The PDK used here is IHP SG13G2 with a modified .lib file: the timing, capacitance and power values were changed, while the .lef, .gds and wire RC files are unchanged. All results below are for the modified .lib, and differ from what the original PDK gives.

<file path="config.mk">
export PLATFORM = ihp-sg13g2
export DESIGN_NAME = log_reader_out_ctrl_multi
export DESIGN_NICKNAME = d
export VERILOG_FILES = /design/src/rtl/log_reader_out_pkg.sv /design/src/rtl/log_reader_out_ctrl_multi_ctrl.sv /design/src/rtl/log_reader_out_ctrl_multi.sv
export SDC_FILE = /design/constraint.sdc
export NUM_CORES = 1
export LEC_CHECK = 0
export ABC_AREA = 1
export BUFFER_PORTS_ARGS = -buffer_cell sg13g2_buf_2
export CELL_PAD_IN_SITES_DETAIL_PLACEMENT = 0
export CELL_PAD_IN_SITES_GLOBAL_PLACEMENT = 1
export CORE_AREA = 18 18 344 347
export DETAILED_ROUTE_END_ITERATION = 16
export DIE_AREA = 0 0 362 365
export LIB_FILES = /design/modified/sg13g2_stdcell_typ_1p20V_25C.lib
export PLACE_DENSITY_LB_ADDON = 0.1
export SETUP_SLACK_MARGIN = 0.05
export SYNTH_ARGS = -nofsm -noshare
export SYNTH_HDL_FRONTEND = slang
export SYNTH_SLANG_ARGS = --single-unit
</file>
<file path="constraint.sdc">
create_clock -name clk -period 2.4 [get_ports clk]
set_clock_uncertainty 0.05 [all_clocks]
set_input_delay 0.12 -clock clk [delete_from_list [all_inputs] [get_ports clk]]
set_output_delay 0.12 -clock clk [all_outputs]
set_load 0.005 [all_outputs]
</file>
<file path="src/rtl/log_reader_out_pkg.sv">
// log_reader_out_pkg
//   Shared types and default widths for the VR log reader output controller.
//   log_out_state_e : controller state (IDLE, ENTRIES_OUT, DONE)
//   LOG_DATA_W      : default entry flit width
//   LOG_ADDR_W      : default log entry address width (ring, wraps)
//   LOG_ENTRY_CNT_W : default width of the per-request entry count
package log_reader_out_pkg;

    localparam int LOG_DATA_W      = 512;
    localparam int LOG_ADDR_W      = 10;
    localparam int LOG_ENTRY_CNT_W = 8;

    typedef enum logic [1:0] {
        IDLE        = 2'd0,
        ENTRIES_OUT = 2'd1,
        DONE        = 2'd2
    } log_out_state_e;

endpackage

</file>
<file path="src/rtl/log_reader_out_ctrl_multi_ctrl.sv">
// log_reader_out_ctrl_multi_ctrl
//   Request FSM, remaining-entry counter and output framing for the log
//   reader output controller. Flit handshakes are combinational pass-through
//   while streaming; cmd_rdy/output_done/req_done are registered.
// Ports:
//   clk, rst_n            : clock, synchronous active-low reset
//   cmd_val               : request valid (accepted while idle)
//   cmd_num_entries       : entries to emit, 0 legal
//   cmd_per_entry_last    : frame every entry (1) or only the final one (0)
//   src_data_val/_last    : FIFO flit valid / last flit of entry
//   dst_rdy               : destination ready
//   cmd_rdy, output_done  : high while idle
//   req_done              : one-cycle pulse when a request completes
//   src_rdy, dst_data_val : handshake pass-through while streaming
//   dst_data_last         : framed last
//   cmd_accept            : request taken this cycle
//   entry_done            : final flit of an entry transfers this cycle
module log_reader_out_ctrl_multi_ctrl
    import log_reader_out_pkg::*;
#(
    parameter int ENTRY_CNT_W = LOG_ENTRY_CNT_W
) (
    input  logic                   clk,
    input  logic                   rst_n,
    input  logic                   cmd_val,
    input  logic [ENTRY_CNT_W-1:0] cmd_num_entries,
    input  logic                   cmd_per_entry_last,
    input  logic                   src_data_val,
    input  logic                   src_data_last,
    input  logic                   dst_rdy,
    output logic                   cmd_rdy,
    output logic                   output_done,
    output logic                   req_done,
    output logic                   src_rdy,
    output logic                   dst_data_val,
    output logic                   dst_data_last,
    output logic                   cmd_accept,
    output logic                   entry_done
);

    log_out_state_e         state;
    logic [ENTRY_CNT_W-1:0] remaining;
    logic                   mode;
    logic                   streaming;
    logic                   last_entry;

    always_comb begin
        streaming     = (state == ENTRIES_OUT);
        last_entry    = (remaining == ENTRY_CNT_W'(1));
        src_rdy       = streaming & dst_rdy;
        dst_data_val  = streaming & src_data_val;
        dst_data_last = streaming & src_data_last & (mode | last_entry);
        entry_done    = dst_data_val & dst_rdy & src_data_last;
        cmd_accept    = (state == IDLE) & cmd_val;
    end

    always_ff @(posedge clk) begin
        if (!rst_n) begin
            state       <= IDLE;
            remaining   <= '0;
            mode        <= 1'b0;
            cmd_rdy     <= 1'b1;
            output_done <= 1'b1;
            req_done    <= 1'b0;
        end else begin
            case (state)
                IDLE: begin
                    if (cmd_val) begin
                        remaining   <= cmd_num_entries;
                        mode        <= cmd_per_entry_last;
                        cmd_rdy     <= 1'b0;
                        output_done <= 1'b0;
                        // An empty request goes straight to completion.
                        if (cmd_num_entries == '0) begin
                            state    <= DONE;
                            req_done <= 1'b1;
                        end else begin
                            state <= ENTRIES_OUT;
                        end
                    end
                end
                ENTRIES_OUT: begin
                    if (entry_done) begin
                        remaining <= remaining - ENTRY_CNT_W'(1);
                        if (last_entry) begin
                            state    <= DONE;
                            req_done <= 1'b1;
                        end
                    end
                end
                DONE: begin
                    state       <= IDLE;
                    req_done    <= 1'b0;
                    cmd_rdy     <= 1'b1;
                    output_done <= 1'b1;
                end
                default: begin
                    state       <= IDLE;
                    req_done    <= 1'b0;
                    cmd_rdy     <= 1'b1;
                    output_done <= 1'b1;
                end
            endcase
        end
    end

endmodule

</file>
<file path="src/rtl/log_reader_out_ctrl_multi.sv">
// log_reader_out_ctrl_multi
//   Output controller for the VR log reader. Takes a request (start address,
//   entry count, framing mode), streams entry flits from the header/entry FIFO
//   to the outbound packet assembler and steps the entry-read address at each
//   entry boundary (ring address, wraps modulo 2^ADDR_W).
// Ports:
//   clk, rst_n                 : clock, synchronous active-low reset
//   cmd_val/cmd_rdy            : request handshake
//   cmd_start_addr             : first entry address
//   cmd_num_entries            : entries to emit (0 legal)
//   cmd_per_entry_last         : 1 = dst last per entry, 0 = only final entry
//   src_data_val/src_data/src_data_last/src_rdy : FIFO side
//   dst_data_val/dst_data/dst_data_last/dst_rdy : destination side
//   entry_addr                 : registered entry read address
//   output_done                : high while idle
//   req_done                   : one-cycle completion pulse
// Optional (LOG_READER_OUT_STATS_EN defined):
//   stat_entries_out, stat_flits_out : free-running wrap-around counters
module log_reader_out_ctrl_multi
    import log_reader_out_pkg::*;
#(
    parameter int DATA_W      = LOG_DATA_W,
    parameter int ADDR_W      = LOG_ADDR_W,
    parameter int ENTRY_CNT_W = LOG_ENTRY_CNT_W
) (
    input  logic                   clk,
    input  logic                   rst_n,
    input  logic                   cmd_val,
    input  logic [ADDR_W-1:0]      cmd_start_addr,
    input  logic [ENTRY_CNT_W-1:0] cmd_num_entries,
    input  logic                   cmd_per_entry_last,
    output logic                   cmd_rdy,
    input  logic                   src_data_val,
    input  logic [DATA_W-1:0]      src_data,
    input  logic                   src_data_last,
    output logic                   src_rdy,
    output logic                   dst_data_val,
    output logic [DATA_W-1:0]      dst_data,
    output logic                   dst_data_last,
    input  logic                   dst_rdy,
    output logic [ADDR_W-1:0]      entry_addr,
    output logic                   output_done,
    output logic                   req_done
`ifdef LOG_READER_OUT_STATS_EN
    ,
    output logic [31:0]            stat_entries_out,
    output logic [31:0]            stat_flits_out
`endif
);

    logic cmd_accept;
    logic entry_done;

    log_reader_out_ctrl_multi_ctrl #(
        .ENTRY_CNT_W (ENTRY_CNT_W)
    ) u_ctrl (
        .clk                (clk),
        .rst_n              (rst_n),
        .cmd_val            (cmd_val),
        .cmd_num_entries    (cmd_num_entries),
        .cmd_per_entry_last (cmd_per_entry_last),
        .src_data_val       (src_data_val),
        .src_data_last      (src_data_last),
        .dst_rdy            (dst_rdy),
        .cmd_rdy            (cmd_rdy),
        .output_done        (output_done),
        .req_done           (req_done),
        .src_rdy            (src_rdy),
        .dst_data_val       (dst_data_val),
        .dst_data_last      (dst_data_last),
        .cmd_accept         (cmd_accept),
        .entry_done         (entry_done)
    );

    // Data is a straight wire; it is only meaningful while dst_data_val is high.
    assign dst_data = src_data;

    always_ff @(posedge clk) begin
        if (!rst_n) begin
            entry_addr <= '0;
        end else if (cmd_accept) begin
            entry_addr <= cmd_start_addr;
        end else if (entry_done) begin
            entry_addr <= entry_addr + ADDR_W'(1);
        end
    end

`ifdef LOG_READER_OUT_STATS_EN
    always_ff @(posedge clk) begin
        if (!rst_n) begin
            stat_entries_out <= '0;
            stat_flits_out   <= '0;
        end else begin
            if (entry_done) begin
                stat_entries_out <= stat_entries_out + 32'd1;
            end
            if (dst_data_val & dst_rdy) begin
                stat_flits_out <= stat_flits_out + 32'd1;
            end
        end
    end
`endif

endmodule
</file>
<file path="ihp-sg13g2_excerpts/config.mk">
# Excerpt of ihp-sg13g2/config.mk
# A value set with ?= is a default, which the design's own settings replace.
export DONT_USE_CELLS += \
sg13g2_lgcp_1 \
sg13g2_sighold \
sg13g2_slgcp_1 \
sg13g2_dfrbp_2
export MIN_ROUTING_LAYER    ?= Metal2
export MAX_ROUTING_LAYER    ?= Metal5
</file>
<file path="ihp-sg13g2_excerpts/tech.lef">
# Excerpt of ihp-sg13g2/lef/sg13g2_tech.lef
LAYER Metal2
  TYPE ROUTING ;
  DIRECTION VERTICAL ;
  PITCH 0.48 ;
  WIDTH 0.20 ;
END Metal2
LAYER Metal3
  TYPE ROUTING ;
  DIRECTION HORIZONTAL ;
  PITCH 0.42 ;
  WIDTH 0.20 ;
END Metal3
LAYER Metal4
  TYPE ROUTING ;
  DIRECTION VERTICAL ;
  PITCH 0.48 ;
  WIDTH 0.20 ;
END Metal4
LAYER Metal5
  TYPE ROUTING ;
  DIRECTION HORIZONTAL ;
  PITCH 0.42 ;
  WIDTH 0.20 ;
END Metal5
# Excerpt of ihp-sg13g2/lef/sg13g2_stdcell.lef
SITE CoreSite
  CLASS CORE ;
  SIZE 0.48 BY 3.78 ;
END CoreSite
</file>
<file path="ihp-sg13g2_excerpts/setRC.tcl">
# Excerpt of ihp-sg13g2/setRC.tcl
# kohm/um and pF/um, for estimates until the routed wires are extracted.
set_layer_rc -layer Metal2 -resistance 2.53519E-03 -capacitance 1.69121E-04
set_layer_rc -layer Metal3 -resistance 1.54329E-03 -capacitance 1.82832E-04
set_layer_rc -layer Metal4 -resistance 6.31424E-04 -capacitance 1.66454E-04
set_layer_rc -layer Metal5 -resistance 6.84051E-04 -capacitance 8.57431E-05
set_wire_rc -signal -resistance 2.07259E-03 -capacitance 1.73072E-04
set_wire_rc -clock -resistance 2.48603E-03 -capacitance 1.44812E-04
</file>
<file path="ihp-sg13g2_excerpts/modified/cells.lib">
/* modified .lib (not the original values) */
/* Excerpt of the modified library that the flow read. It holds, for a selection of cell families,
   the type with the most instances after synthesis (run 1). Some cells of the worst setup path
   after layout (run 1) are included. Delay tables are given for some arcs of that path, cut to the
   rows and columns near its slews and loads. Further tables are examples, with their first few
   index points only. Everything else is left out. */
/* /design/modified/sg13g2_stdcell_typ_1p20V_25C.lib (modified) */
library (sg13g2_stdcell_typ_1p20V_25C) {
  delay_model : table_lookup;
  capacitive_load_unit (1,pf);
  leakage_power_unit : "1pW";
  time_unit : "1ns";
  voltage_unit : "1V";
  nom_voltage : 1.2;
  power_lut_template (POWER_7x7ds1) {
    variable_1 : input_transition_time;
    variable_2 : total_output_net_capacitance;
  }
  lu_table_template (TIMING_DELAY_7x7ds1) {
    variable_1 : input_net_transition;
    variable_2 : total_output_net_capacitance;
  }
  power_lut_template (passive_POWER_7x1ds1) {
    variable_1 : input_transition_time;
  }
  cell (sg13g2_a21oi_1) {
    area : 9.072;
    cell_leakage_power : 62.9624;
    pin (Y) {
      direction : "output";
      function : "!((A1*A2)+B1)";
      timing () {
        related_pin : "A1";
        timing_sense : negative_unate;
        timing_type : combinational;
        cell_rise (TIMING_DELAY_7x7ds1) {
          index_1 ("0.0186, 0.0966");
          index_2 ("0.001, 0.0234, 0.039");
          values ( \
            "0.0769327, 0.293073, 0.440727", \
            "0.119142, 0.346306, 0.494655" \
          );
        }
      }
      internal_power () {
        related_pin : "B1";
        rise_power (POWER_7x7ds1) {
          index_1 ("0.0186, 0.0966, 0.174");
          index_2 ("0.001, 0.0234");
          values ( \
            "0.00280007, 0.00335874", \
            "0.00272585, 0.00304801", \
            "0.00291813, 0.00295243" \
          );
        }
      }
    }
    pin (A1) {
      direction : "input";
      capacitance : 0.0022303;
    }
    pin (A2) {
      direction : "input";
      capacitance : 0.00225662;
    }
    pin (B1) {
      direction : "input";
      capacitance : 0.00212993;
    }
  }
  cell (sg13g2_and2_1) {
    area : 9.072;
    cell_leakage_power : 110.088;
    pin (X) {
      direction : "output";
      function : "(A*B)";
      timing () {
        related_pin : "A";
        timing_sense : positive_unate;
        timing_type : combinational;
        cell_rise (TIMING_DELAY_7x7ds1) {
          index_1 ("0.0186, 0.0966");
          index_2 ("0.001, 0.0234");
          values ( \
            "0.0623196, 0.126977", \
            "0.092578, 0.15815" \
          );
        }
      }
    }
    pin (A) {
      direction : "input";
      capacitance : 0.00236458;
    }
    pin (B) {
      direction : "input";
      capacitance : 0.00235859;
    }
  }
  cell (sg13g2_buf_1) {
    area : 7.2576;
    cell_leakage_power : 71.7061;
    pin (X) {
      direction : "output";
      function : "A";
      timing () {
        related_pin : "A";
        timing_sense : positive_unate;
        timing_type : combinational;
        cell_fall (TIMING_DELAY_7x7ds1) {
          index_1 ("0.0966, 0.174, 0.3294, 0.6408");
          index_2 ("0.001, 0.0234");
          values ( \
            "0.0991583, 0.164878", \
            "0.122288, 0.189618", \
            "0.153961, 0.225723", \
            "0.195657, 0.275236" \
          );
        }
      }
      internal_power () {
        related_pin : "A";
        rise_power (POWER_7x7ds1) {
          index_1 ("0.0186, 0.0966");
          index_2 ("0.001, 0.0234, 0.039");
          values ( \
            "0.0049144, 0.005267, 0.00525795", \
            "0.00468102, 0.00497003, 0.00503608" \
          );
        }
      }
    }
    pin (A) {
      direction : "input";
      capacitance : 0.00162964;
    }
  }
  cell (sg13g2_dfrbpq_1) {
    area : 48.9888;
    cell_leakage_power : 500.306;
    pin (Q) {
      direction : "output";
      function : "IQ";
      timing () {
        related_pin : "CLK";
        timing_sense : non_unate;
        timing_type : rising_edge;
        cell_fall (TIMING_DELAY_7x7ds1) {
          index_1 ("0.0186, 0.0966");
          index_2 ("0.001, 0.0234");
          values ( \
            "0.223713, 0.303221", \
            "0.278246, 0.357937" \
          );
        }
      }
    }
    pin (CLK) {
      direction : "input";
      capacitance : 0.00282507;
      internal_power () {
        rise_power (passive_POWER_7x1ds1) {
          index_1 ("0.0186, 0.0966, 0.174");
          values ( \
            "0.0132562, 0.0127926, 0.0128243" \
          );
        }
      }
    }
    pin (D) {
      direction : "input";
      capacitance : 0.00144801;
    }
    pin (RESET_B) {
      direction : "input";
      capacitance : 0.00518839;
    }
    ff (IQ,IQN) {
      clear : "RESET_B'";
      clocked_on : "CLK";
      next_state : "D";
    }
  }
  cell (sg13g2_inv_1) {
    area : 5.4432;
    cell_leakage_power : 56.0728;
    pin (Y) {
      direction : "output";
      function : "!(A)";
      timing () {
        related_pin : "A";
        timing_sense : negative_unate;
        timing_type : combinational;
        cell_rise (TIMING_DELAY_7x7ds1) {
          index_1 ("0.0186, 0.0966");
          index_2 ("0.0234, 0.039");
          values ( \
            "0.123101, 0.185799", \
            "0.1847, 0.249896" \
          );
        }
      }
    }
    pin (A) {
      direction : "input";
      capacitance : 0.00215059;
    }
  }
  cell (sg13g2_nand2_1) {
    area : 7.2576;
    cell_leakage_power : 44.6851;
    pin (Y) {
      direction : "output";
      function : "!(A*B)";
    }
    pin (A) {
      direction : "input";
      capacitance : 0.00227988;
    }
    pin (B) {
      direction : "input";
      capacitance : 0.00235271;
    }
  }
  cell (sg13g2_nand4_1) {
    area : 10.8864;
    pin (Y) {
      direction : "output";
      function : "!(A*B*C*D)";
      timing () {
        related_pin : "A";
        timing_sense : negative_unate;
        timing_type : combinational;
        cell_fall (TIMING_DELAY_7x7ds1) {
          index_1 ("0.0186, 0.0966, 0.174");
          index_2 ("0.001, 0.0234");
          values ( \
            "0.0799991, 0.330694", \
            "0.116597, 0.377301", \
            "0.142384, 0.423843" \
          );
        }
      }
    }
    pin (A) {
      direction : "input";
      capacitance : 0.00226811;
    }
    pin (B) {
      direction : "input";
      capacitance : 0.00237817;
    }
    pin (C) {
      direction : "input";
      capacitance : 0.00239297;
    }
    pin (D) {
      direction : "input";
      capacitance : 0.00236948;
    }
  }
  cell (sg13g2_nor2_1) {
    area : 7.2576;
    cell_leakage_power : 59.7049;
    pin (Y) {
      direction : "output";
      function : "!(A+B)";
    }
    pin (A) {
      direction : "input";
      capacitance : 0.00246295;
    }
    pin (B) {
      direction : "input";
      capacitance : 0.00236444;
    }
  }
  cell (sg13g2_nor3_1) {
    area : 9.072;
    pin (Y) {
      direction : "output";
      function : "!(A+B+C)";
      timing () {
        related_pin : "B";
        timing_sense : negative_unate;
        timing_type : combinational;
        cell_rise (TIMING_DELAY_7x7ds1) {
          index_1 ("0.0186, 0.0966, 0.174");
          index_2 ("0.001, 0.0234, 0.039");
          values ( \
            "0.10628, 0.402546, 0.606324", \
            "0.14376, 0.445352, 0.649679", \
            "0.16751, 0.484448, 0.688896" \
          );
        }
      }
    }
    pin (A) {
      direction : "input";
      capacitance : 0.00243889;
    }
    pin (B) {
      direction : "input";
      capacitance : 0.00244803;
    }
    pin (C) {
      direction : "input";
      capacitance : 0.002348;
    }
  }
  cell (sg13g2_o21ai_1) {
    area : 9.072;
    cell_leakage_power : 89.9144;
    pin (Y) {
      direction : "output";
      function : "!((A1+A2)*B1)";
      timing () {
        related_pin : "A1";
        timing_sense : negative_unate;
        timing_type : combinational;
        cell_rise (TIMING_DELAY_7x7ds1) {
          index_1 ("0.0186, 0.0966");
          index_2 ("0.001, 0.0234, 0.039");
          values ( \
            "0.0969202, 0.324259, 0.479927", \
            "0.138255, 0.371246, 0.527324" \
          );
        }
      }
    }
    pin (A1) {
      direction : "input";
      capacitance : 0.00262981;
    }
    pin (A2) {
      direction : "input";
      capacitance : 0.00260567;
    }
    pin (B1) {
      direction : "input";
      capacitance : 0.00250351;
    }
  }
  cell (sg13g2_or2_1) {
    area : 9.072;
    cell_leakage_power : 59.7454;
    pin (X) {
      direction : "output";
      function : "(A+B)";
      timing () {
        related_pin : "A";
        timing_sense : positive_unate;
        timing_type : combinational;
        cell_rise (TIMING_DELAY_7x7ds1) {
          index_1 ("0.0186, 0.0966");
          index_2 ("0.001, 0.0234");
          values ( \
            "0.0766587, 0.166384", \
            "0.127201, 0.217638" \
          );
        }
      }
    }
    pin (A) {
      direction : "input";
      capacitance : 0.00212313;
    }
    pin (B) {
      direction : "input";
      capacitance : 0.00197552;
    }
  }
  cell (sg13g2_tiehi) {
    area : 7.2576;
    cell_leakage_power : 67.3567;
    pin (L_HI) {
      direction : "output";
      function : "1";
    }
  }
  cell (sg13g2_xor2_1) {
    area : 14.5152;
    cell_leakage_power : 125.676;
    pin (X) {
      direction : "output";
      function : "(A^B)";
      timing () {
        related_pin : "A";
        timing_sense : non_unate;
        timing_type : combinational;
        cell_rise (TIMING_DELAY_7x7ds1) {
          index_1 ("0.0186, 0.0966, 0.174");
          index_2 ("0.001, 0.0234");
          values ( \
            "0.0745823, 0.242147", \
            "0.110921, 0.284184", \
            "0.13316, 0.31957" \
          );
        }
      }
    }
    pin (A) {
      direction : "input";
      capacitance : 0.00591763;
    }
    pin (B) {
      direction : "input";
      capacitance : 0.00528968;
    }
  }
}
</file>
Results with the modified .lib:
# Word level (Yosys, flattened, before mapping)
# Index checks and enable logic that the tools add are counted.
[word_totals]
ff_bits = 23
word_cells = 49
output_inout_bits = 528
in_bits = 537
[op_classes]
n_mux = 17
n_reduce_logical = 9
eq_ne = 6
bitwise_logic = 9
n_addsub = 2
[op_table]
columns = ["operator", "n"]
rows = [
  ["$mux W10", 2],
  ["$mux W8", 2],
  ["$pmux W8 S2", 1],
  ["$add A10 B1 Y10 const B", 1],
  ["$eq A8 B1 Y1 const B", 1],
  ["$logic_not A8 Y1", 1],
  ["$mux W2", 4],
  ["$ne A2 B2 Y1 const B", 4],
  ["$sub A8 B1 Y8 const B", 1],
  ["$and A1 B1 Y1", 7],
  ["$reduce_and A3 Y1", 2],
  ["$mux W1", 5],
  ["$pmux W1 S2", 2],
  ["$pmux W2 S2", 1],
  ["$reduce_and A2 Y1", 2],
  ["$reduce_and A4 Y1", 1],
  ["$reduce_bool A2 Y1", 2],
  ["$eq A2 B1 Y1 const B", 1],
  ["$logic_not A2 Y1", 1],
  ["$not A1 Y1", 1],
  ["$or A1 B1 Y1", 1],
]

# Logic depth before layout (Yosys ltp)
# Gate-level depths: netlist (run 1).
[depth]
depth_word = 6
depth_mapped = 10
ltp_nobuf = 9

# Modules after synthesis
# A second synthesis (run 1) with hierarchy kept.
[hier_totals]
cells_unflattened = 717
hier_area_um2 = 6435.4
[modules_own_cells]
columns = ["mod", "area_per_inst_um2", "seq_area_each_um2", "cells_each", "instances"]
rows = [
  ["log_reader_out_ctrl_multi", 4789.7, 489.9, 586, 1],
  ["log_reader_out_ctrl_multi_ctrl", 1645.7, 636.9, 131, 1],
]

# Least setup slack after synthesis (run 1)
# No wires, ideal clock.
[synth_timing]
kind = "flip-flop to flip-flop"
from = "reg u_ctrl.remaining[0]"
to = "reg u_ctrl.remaining[7]"
t_arrival_ns = 1.195
period_less_slack_ns = 1.437
setup_slack_ns = 0.963
path_stages_with_launch = 8
setup_ns = 0.192
required_time_ns = 2.158
path_buffers = 0
cell_sequence = "dfrbpq_1 nor3_2 nand3_1 nor3_1 o21ai_1 nand2b_1 nand2_1 a21oi_1"
[synth_via]
elab_chain_len = 3
[synth_rtl]
columns = ["element", "line", "source"]
rows = [
  ["from (decl)", "log_reader_out_ctrl_multi_ctrl.sv:42", "logic [ENTRY_CNT_W-1:0] remaining;"],
  ["from (signal assigned)", "log_reader_out_ctrl_multi_ctrl.sv:69", "remaining <= cmd_num_entries;"],
  ["from (signal assigned)", "log_reader_out_ctrl_multi_ctrl.sv:84", "remaining <= remaining - ENTRY_CNT_W'(1);"],
  ["$sub A8 B1 Y8", "log_reader_out_ctrl_multi_ctrl.sv:84", ""],
  ["$mux W8", "log_reader_out_ctrl_multi_ctrl.sv:83", "if (entry_done) begin"],
  ["$pmux W8 S2", "log_reader_out_ctrl_multi_ctrl.sv:66", "case (state)"],
]
# No other way between the ends. The select of a mux whose other input is x is not followed.
# A chain may end at the register's enable or synchronous reset.

# Worst setup path after layout (run 1)
[layout_timing]
from = "reg u_ctrl.state[1]"
to = "reg entry_addr[8]"
[layout_via]
elab_chain_len = 5
word_cells_on_any_way = 8
cone_classes = "1 x eq/ne; 1 x mux; 4 x bitwise; 2 x reduce/logical"
[layout_rtl]
columns = ["element", "line", "source"]
rows = [
  ["from (decl)", "log_reader_out_ctrl_multi_ctrl.sv:41", "log_out_state_e state;"],
  ["from (signal assigned)", "log_reader_out_ctrl_multi_ctrl.sv:59", "state <= IDLE;"],
  ["from (signal assigned)", "log_reader_out_ctrl_multi_ctrl.sv:75", "state <= DONE;"],
  ["from (signal assigned)", "log_reader_out_ctrl_multi_ctrl.sv:78", "state <= ENTRIES_OUT;"],
  ["$eq A2 B1 Y1", "log_reader_out_ctrl_multi_ctrl.sv:48", "streaming = (state == ENTRIES_OUT);"],
  ["$and A1 B1 Y1", "log_reader_out_ctrl_multi_ctrl.sv:51", "dst_data_val = streaming & src_data_val;"],
  ["$and A1 B1 Y1 (2 in a row)", "log_reader_out_ctrl_multi_ctrl.sv:53", "entry_done = dst_data_val & dst_rdy & src_data_last;"],
  ["$reduce_bool A2 Y1 (no line)", "n/a", ""],
  ["to (signal assigned)", "log_reader_out_ctrl_multi.sv:82", "entry_addr <= cmd_start_addr;"],
  ["to (signal assigned)", "log_reader_out_ctrl_multi.sv:84", "entry_addr <= entry_addr + ADDR_W'(1);"],
  ["to (decl)", "log_reader_out_ctrl_multi.sv:41", "output logic [ADDR_W-1:0] entry_addr,"],
]
# Several ways; a longest one is shown, not always the timed one.

# Cells and area after synthesis (run 1), for the excerpt's cell types
[synth_cells_by_type]
columns = ["cell_type", "n", "area_um2"]
rows = [
  ["buf_1", 519, 3766.7],
  ["a21oi_1", 26, 235.9],
  ["dfrbpq_1", 23, 1126.7],
  ["o21ai_1", 21, 190.5],
  ["nand2_1", 20, 145.2],
  ["inv_1", 20, 108.9],
  ["nor2_1", 12, 87.1],
  ["nor3_1", 8, 72.6],
  ["and2_1", 6, 54.4],
  ["nand4_1", 5, 54.4],
  ["xor2_1", 1, 14.5],
  ["or2_1", 1, 9.1],
  ["tiehi", 1, 7.3],
  ["other types (11)", 33, 342.9],
  ["total", 696, 6216.1],
]

# Worst setup path after layout (run 1), arc by arc
# With extracted wires. A load is pins plus wire; the timer also models wire resistance, so a delay can differ from the table's value at that load.
[layout_path_start]
kind = "flip-flop to flip-flop"
launch_clock_arrival_ns = 0.1556
[layout_path_arcs]
columns = ["cell_type", "pins", "edge_in_out", "input_wire_delay_ns", "input_slew_ns", "fanout", "output_load_pF", "cell_delay_ns", "out_arrival_ns"]
rows = [
  ["dfrbpq_1", "CLK->Q", "rise->fall", 0.0000, 0.0286, 3, 0.0124, 0.2713, 0.4268],
  ["inv_2", "A->Y", "fall->rise", 0.0001, 0.0674, 3, 0.0126, 0.0706, 0.4976],
  ["nand2_2", "A->Y", "rise->fall", 0.0001, 0.0579, 6, 0.0233, 0.1290, 0.6267],
  ["inv_2", "A->Y", "fall->rise", 0.0004, 0.1206, 2, 0.0057, 0.0673, 0.6944],
  ["nand4_1", "A->Y", "rise->fall", 0.0000, 0.0529, 2, 0.0117, 0.2175, 0.9119],
  ["buf_1", "A->X", "fall->fall", 0.0002, 0.2235, 2, 0.0124, 0.1671, 1.0793],
  ["inv_1", "A->Y", "fall->rise", 0.0003, 0.0600, 3, 0.0247, 0.1610, 1.2405],
  ["nand3_1", "C->Y", "rise->fall", 0.0005, 0.1575, 2, 0.0075, 0.1948, 1.4359],
  ["nand2_1", "A->Y", "fall->rise", 0.0001, 0.1710, 1, 0.0050, 0.1021, 1.5381],
  ["nor2_1", "B->Y", "rise->fall", 0.0001, 0.0797, 1, 0.0035, 0.0695, 1.6077],
  ["nor3_1", "B->Y", "fall->rise", 0.0000, 0.0585, 1, 0.0038, 0.1632, 1.7708],
]
[layout_path_end]
t_arrival_ns = 1.7709
required_time_ns = 2.2834
setup_slack_ns = 0.5126

Results with the modified .lib:
==> results.md, run 1 <==
* Row count at between 80 and 90
* Flops & latches, synth at 23
* Kind of critical path: register to register
* PwrDens at between 300 and 400 nW/um^2
* CP Max Fanout at 6
* WL per Instance at roughly 150 um
* Ant diodes at 0
* H-tree depth at 2
* Synth unique cells at 24
* Initial antenna violation count at 0
* Clk buf depth at 2
* Pleak at 7380 nW
* Startpoint types: register
* First-pass GRT wire length at between 40000 and 50000 um
* Io pins at 1065
* Final Cycle Share at 0.786
* Max-fanout violation count at 0
* CTS tree: built
* Post-route minimum period at ~1900 ps
* Wl on Metal2 at between 10000 and 15000 um
* Residual DRC at 0
* Initial Utilization at 0.0588
* Cells after synthesis at 696
* Max transition margin at 0.860
* Final HPWL DP at 34300 um
* Total congestion overflow at 0
* Metal3 WL post-DR at roughly 20000 um
* Number of global-route vias before repair at about 2.4k
* Final Max Slew Viols at 0
* Post-cts resize count at 0
* Postcts setup bufs at 0
* CTS clk-pin slew, worst paths at roughly 30 ps
* Worst hold path class: primary input to primary output
* Max Cap Viol at 0
* Fin Setup TNS at 0 ps
* Num CTS Buffers at 5
* Ys Warns at 1
* DRT Pass-1 Iters at 5
* Die Y-Extent at approximately 370 um
* Worst Path Arrival at between 1500 and 2000 ps
* DP Cell Count at 251
* Syn_area_per_cell at about 9 um^2
* Area grow syn2layout at -47.0%
* DRT Wirelength at 38300 um
* Tot Pwr at 1.31 mW
* Die width at 362 um
* Maximum clock rate at between 500 and 600 MHz
* CP endpoint kind: register
* Initial DRC Count at 130
* CTS sink cnt at 23
* DR WL Metal4 at 4970 um
* Required time of the critical path at approximately 2300 ps
* Final ANT Viol Nets at 0
* DR vias/cell at approximately 8.8
* Layout cell share with drive strength beyond 1 at 0.206
* Port Buf Inserts at 40
* Worst setup margin at between 500 and 600 ps
* Post-synthesis sequential area ratio at 0.181
* Clock Latency Late Sink at around 160 ps
* Hold buffer count at CTS at 0
* Nets at between 700 and 800
* Status: finished, final reports clean
* Clock root buffer: buf_16
* Setup WS pre-CTS at between 400 and 500 ps
* Hold Fails Final Rpt at 0
* Via count at 2267
* Die Area at 132000 um^2
* Synth Cell Area at approximately 6200 um^2
* Largest net degree at the start of global routing at 9
* Commonest non-fill, non-tap cell in the layout: buf_2
* Unrepaired setup endpoints after global routing: false
* Post-Layout Cell Count at ~260
* Setup Viol. Count Final at 0
* # Taps at 0
* Most frequent cells in the layout: buf_2, a21oi_1, dfrbpq_1, tiehi, o21ai_1
* Slew @ Worst Pin at between 300 and 400 ps
* Final GP Congestion at roughly 0.54
* CORE AREA at roughly 110000 um^2
* Top Metal Used: Metal5
* Peak supply drop at between 2 and 2.5 mV
* GRT Overall Usage at 0.0357
where the power goes:
group	internal [mW]	switching, mW
sequential	0.685	0.0243
clock	0.274	0.134
combinational	0.0694	0.113
critical path, cell delays in order, from the launching register on:
cell and delay (ps):
dfrbpq_1 270, inv_2 70, nand2_2 130, inv_2 70, nand4_1 220, buf_1 170
inv_1 160, nand3_1 190, nand2_1 100, nor2_1 70, nor3_1 160
cell families (layout without fill, tap and decap cells):
family / count (synthesis) / in the layout / synth area share
buf+inv: 543 / 82 / 0.629
simple gates: 77 / 77 / 0.108
compound gates: 51 / 51 / 0.0776
flops: 23 / 23 / 0.181
other cells: 1 / 23 / 0.00117
xor+xnor: 1 / 1 / 0.00234
final cells by class:
type	count	area (um^2)
fill	8335	102000
multi-input combinational	129	1170
sequential	23	1130
timing repair buffer	53	459
clock buffer	6	241
tie	23	167
inverter	23	131
cell usage after synthesis, drive strengths merged:
| cell | n | area [um^2] |
|---|---|---|
| a21o | 1 | 12.7 |
| a21oi | 26 | 236 |
| a221oi | 3 | 43.5 |
| and2 | 6 | 54.4 |
| and3 | 1 | 12.7 |
| buf | 520 | 3780 |
| dfrbpq | 23 | 1130 |
| inv | 23 | 131 |
| nand2 | 22 | 167 |
| nand2b | 4 | 36.3 |
| nand3 | 9 | 81.6 |
| nand4 | 5 | 54.4 |
| nor2 | 12 | 87.1 |
| nor2b | 3 | 27.2 |
| nor3 | 9 | 88.9 |
| nor4 | 5 | 54.4 |
| o21ai | 21 | 191 |
| or2 | 1 | 9.07 |
| tiehi | 1 | 7.26 |
| xor2 | 1 | 14.5 |
final timing paths:
kind | startpoint | to | slack (ps) | cells after the start
setup / recovery | u_ctrl.state[1] | entry_addr[8] | 510 | 10
hold / removal | src_data[100] | dst_data[100] | 190 | 0
setup reg to reg | u_ctrl.state[1] | entry_addr[8] | 510 | 10
hold reg to reg | u_ctrl.remaining[3] | u_ctrl.remaining[3] | 420 | 2
state kept, by name (all words and copies together) (netlist names):
register / flops
u_ctrl.remaining: 8
u_ctrl.state: 2
u_ctrl.req_done: 1
u_ctrl.cmd_rdy: 1
entry_addr: 10
u_ctrl.mode: 1
per-layer routing:
layer	GRT usage	vias to the layer above
Metal5	0.00105	-
Metal4	0.0240	56
Metal3	0.0656	278
Metal2	0.0530	1165
Metal1	-	768
stage by stage:
step	hold WS [ps]	area, um^2	util
global route	190	3290	0.0311
finish	190	3290	0.0311
global placement	190	3050	0.0289
CTS	190	3290	0.0311
detailed placement	190	3050	0.0289
floorplan	201	6380	-
Power figures use the tool's default switching activity.
==> run 2: changes to the inputs <==
- CORE_AREA: 18 18 344 347 -> 18 18 345 348
- DIE_AREA: 0 0 362 365 -> 0 0 363 366
- clock period: 2.4 -> 1.7 ns (I/O delays scaled with it)
Results with the modified .lib:
==> run 2 against run 1 <==
Fmax up 20%. Critical path type unchanged. Largest cell class unchanged. Clock power up 41%. Largest power group unchanged. Sequential share of layout area down 6.2 points.
==> results.md, run 2 (synthesis results as in run 1) <==
* Final Max Slew Viols at 0 (unchanged)
* Final GP Congestion at 0.515 (-5.2%)
* Via count at 2390 (+5.4%)
* Final HPWL DP at 35800 um (+4.1%)
* Metal3 WL post-DR at 20400 um (+3.7%)
* Ant diodes at 0 (unchanged)
* Hold buffer count at CTS at 0 (unchanged)
* CP endpoint kind: register
* Commonest non-fill, non-tap cell in the layout: buf_2
* Flop pwr share at 0.506 (-0.037)
* DRT Wirelength at 39800 um (+3.9%)
* Layout cell share with drive strength beyond 1 at 0.339 (+0.132)
* DRT Pass-1 Iters at 4 (-1)
* CTS clk-pin slew, worst paths at 30 ps (about the same)
* Fin Setup TNS at 0 ps (unchanged)
* Sw Ratio at 0.211 (+0.00352)
* Clock Latency Late Sink at 160 ps (about the same)
* Critical R2R Capture: u_ctrl.remaining[2]
* Setup WS pre-CTS at -52.5 ps (-467 ps)
* Combinational group share of total power at 0.197 (+0.058)
* Worst Hold End: dst_data[0]
* Pleak at 7440 nW (+0.85%)
* First-pass GRT wire length at 45200 um (+4.2%)
* CTS tree: built
* Io pins at 1065 (unchanged)
* Top flop regs: entry_addr x10, u_ctrl.remaining x8, u_ctrl.state x2
* Maximum clock rate at 637 MHz (+20%)
* Final ANT Viol Nets at 0 (unchanged)
* Num CTS Buffers at 5 (unchanged)
* R2R Setup Slk at 130 ps (-380 ps)
* Clock root buffer: buf_16
* Port Buf Inserts at 40 (unchanged)
* Final Cycle Share at 0.924 (+0.137)
* Max transition margin at 0.892 (+0.0316)
* Residual DRC at 0 (unchanged)
* CP Max Fanout at 4 (-2)
* DR vias/cell at 7.71 (-13%)
* Max FFs per register at 10 (unchanged)
* Total congestion overflow at 0 (unchanged)
* Largest net degree at the start of global routing at 9 (unchanged)
* Initial Utilization at 0.0579 (-0.000846)
* Status: finished, final reports clean
* Initial DRC Count at 189 (+45%)
* Max Cap Viol at 0 (unchanged)
* Clk buf depth at 2 (unchanged)
* CTS sink cnt at 23 (unchanged)
* Clock power frac at 0.297 (-0.021)
* Wl on Metal2 at 15100 um (+14%)
* Row count at 87 (+1.2%)
* Most frequent cells in the layout: buf_2, buf_1, tiehi
* Cell-internal power at 1.55 mW (+51%)
* Nets at 848 (+6.7%)
* Tot Pwr at 1.97 mW (+51%)
* PwrDens at 486 nW/um^2 (+22%)
* Initial antenna violation count at 0 (unchanged)
* Unrepaired setup endpoints after global routing: true
* H-tree depth at 2 (unchanged)
* Die width at 363 um (+0.28%)
* Largest Register: entry_addr
* # Taps at 0 (unchanged)
* DP Cell Count at 280 (+12%)
* Min-delay src: src_data[0]
* Post-route minimum period at 1570 ps (-317 ps)
* CORE AREA at 107000 um^2 (+1.5%)
* GRT Overall Usage at 0.0369 (+0.00111)
* Kind of critical path: register to register
* Peak supply drop at 2.68 mV (+16%)
* Hold Crit Depth at 0 (unchanged)
* Hold Fails Final Rpt at 0 (unchanged)
* Required time of the critical path at 1570 ps (-710 ps)
* Max-fanout violation count at 0 (unchanged)
* Die Y-Extent at 366 um (+0.27%)
* WL per Instance at 128 um (-14%)
* Area grow syn2layout at -34.6%
* Worst Path Arrival at 1440 ps (-330 ps)
* Worst R2R Path Depth at 10 (unchanged)
* Setup Viol. Count Final at 0 (unchanged)
* Startpoint types: register
* Worst hold path class: primary input to primary output
* Net switching power at 0.416 mW (+54%)
* DR WL Metal4 at 4050 um (-19%)
* Post-Layout Cell Count at 310 (+21%)
* Number of global-route vias before repair at 2673 (+12%)
* Die Area at 133000 um^2 (+0.55%)
* Slew @ Worst Pin at 271 ps (-79.3 ps)
* Worst setup margin at 130 ps (-383 ps)
* Critical R2R Launch: u_ctrl.state[1]
==> run 2: metal layers <==
metal   vias up  track usage  share of wire
Metal5        -     0.000563         0.0049
Metal4       32       0.0205           0.10
Metal3      208       0.0683           0.51
Metal2     1276       0.0588           0.38
Metal1      874            -              -
==> run 2: what timing repair did <==
| action | 4_1_cts | 5_1_grt |
|---|---|---|
| endpoints found under the setup margin | 16 | 22 |
| pin swaps | 3 | 12 |
| gates resized for setup | 12 | 49 |
| setup buffers | 8 | 17 |
==> run 2: worst max path at each step <==
| stage | depth (start not counted) | from | endpoint | slack [ps] |
|---|---|---|---|---|
| 2_1_floorplan | 7 | u_ctrl.remaining[0] | u_ctrl.remaining[7] | 260 |
| 3_3_place_gp | 9 | entry_addr[2] | entry_addr[9] | -60 |
| 3_5_place_dp | 9 | entry_addr[2] | entry_addr[9] | -50 |
| 4_1_cts | 9 | u_ctrl.state[1] | u_ctrl.remaining[2] | 3 |
| 5_1_grt | 10 | entry_addr[2] | entry_addr[9] | -60 |
| 6_report | 10 | u_ctrl.state[1] | u_ctrl.remaining[2] | 130 |
==> run 2: worst max-delay path, stage by stage (launching register included) <==
cell      delay (ps)
dfrbpq_2         270
inv_4             40
nand2_2           60
inv_2             50
nand4_1          130
buf_2            140
nand2_2           70
buf_8            110
buf_16            80
o21ai_1          100
a221oi_1         230
==> run 2: power by group through the flow <==
stage          registers (mW)  logic (mW)  clock network [mW]
2_1_floorplan           0.995       0.394                   0
3_3_place_gp             1.00       0.321                   0
3_5_place_dp             1.00       0.311                   0
4_1_cts                 0.996       0.327               0.611
5_1_grt                  1.01       0.451               0.638
6_report                0.998       0.388               0.586
==> run 2: layout make-up <==
class,instances,area (um^2)
Sequential cell,23,1140
Timing Repair Buffer,106,1070
Tie cell,23,167
Fill cell,8429,103000
Multi-Input combinational cell,129,1300
Inverter,23,149
Clock buffer,6,241
==> run 2: per-stage QoR <==
step / hold slack (ps) / utilization / cell area (um^2)
floorplan: 166 / - / 6380
global placement: 120 / 0.0305 / 3270
detailed placement: 120 / 0.0305 / 3270
CTS: 120 / 0.0337 / 3620
global route: 120 / 0.0378 / 4060
finish: 120 / 0.0378 / 4060
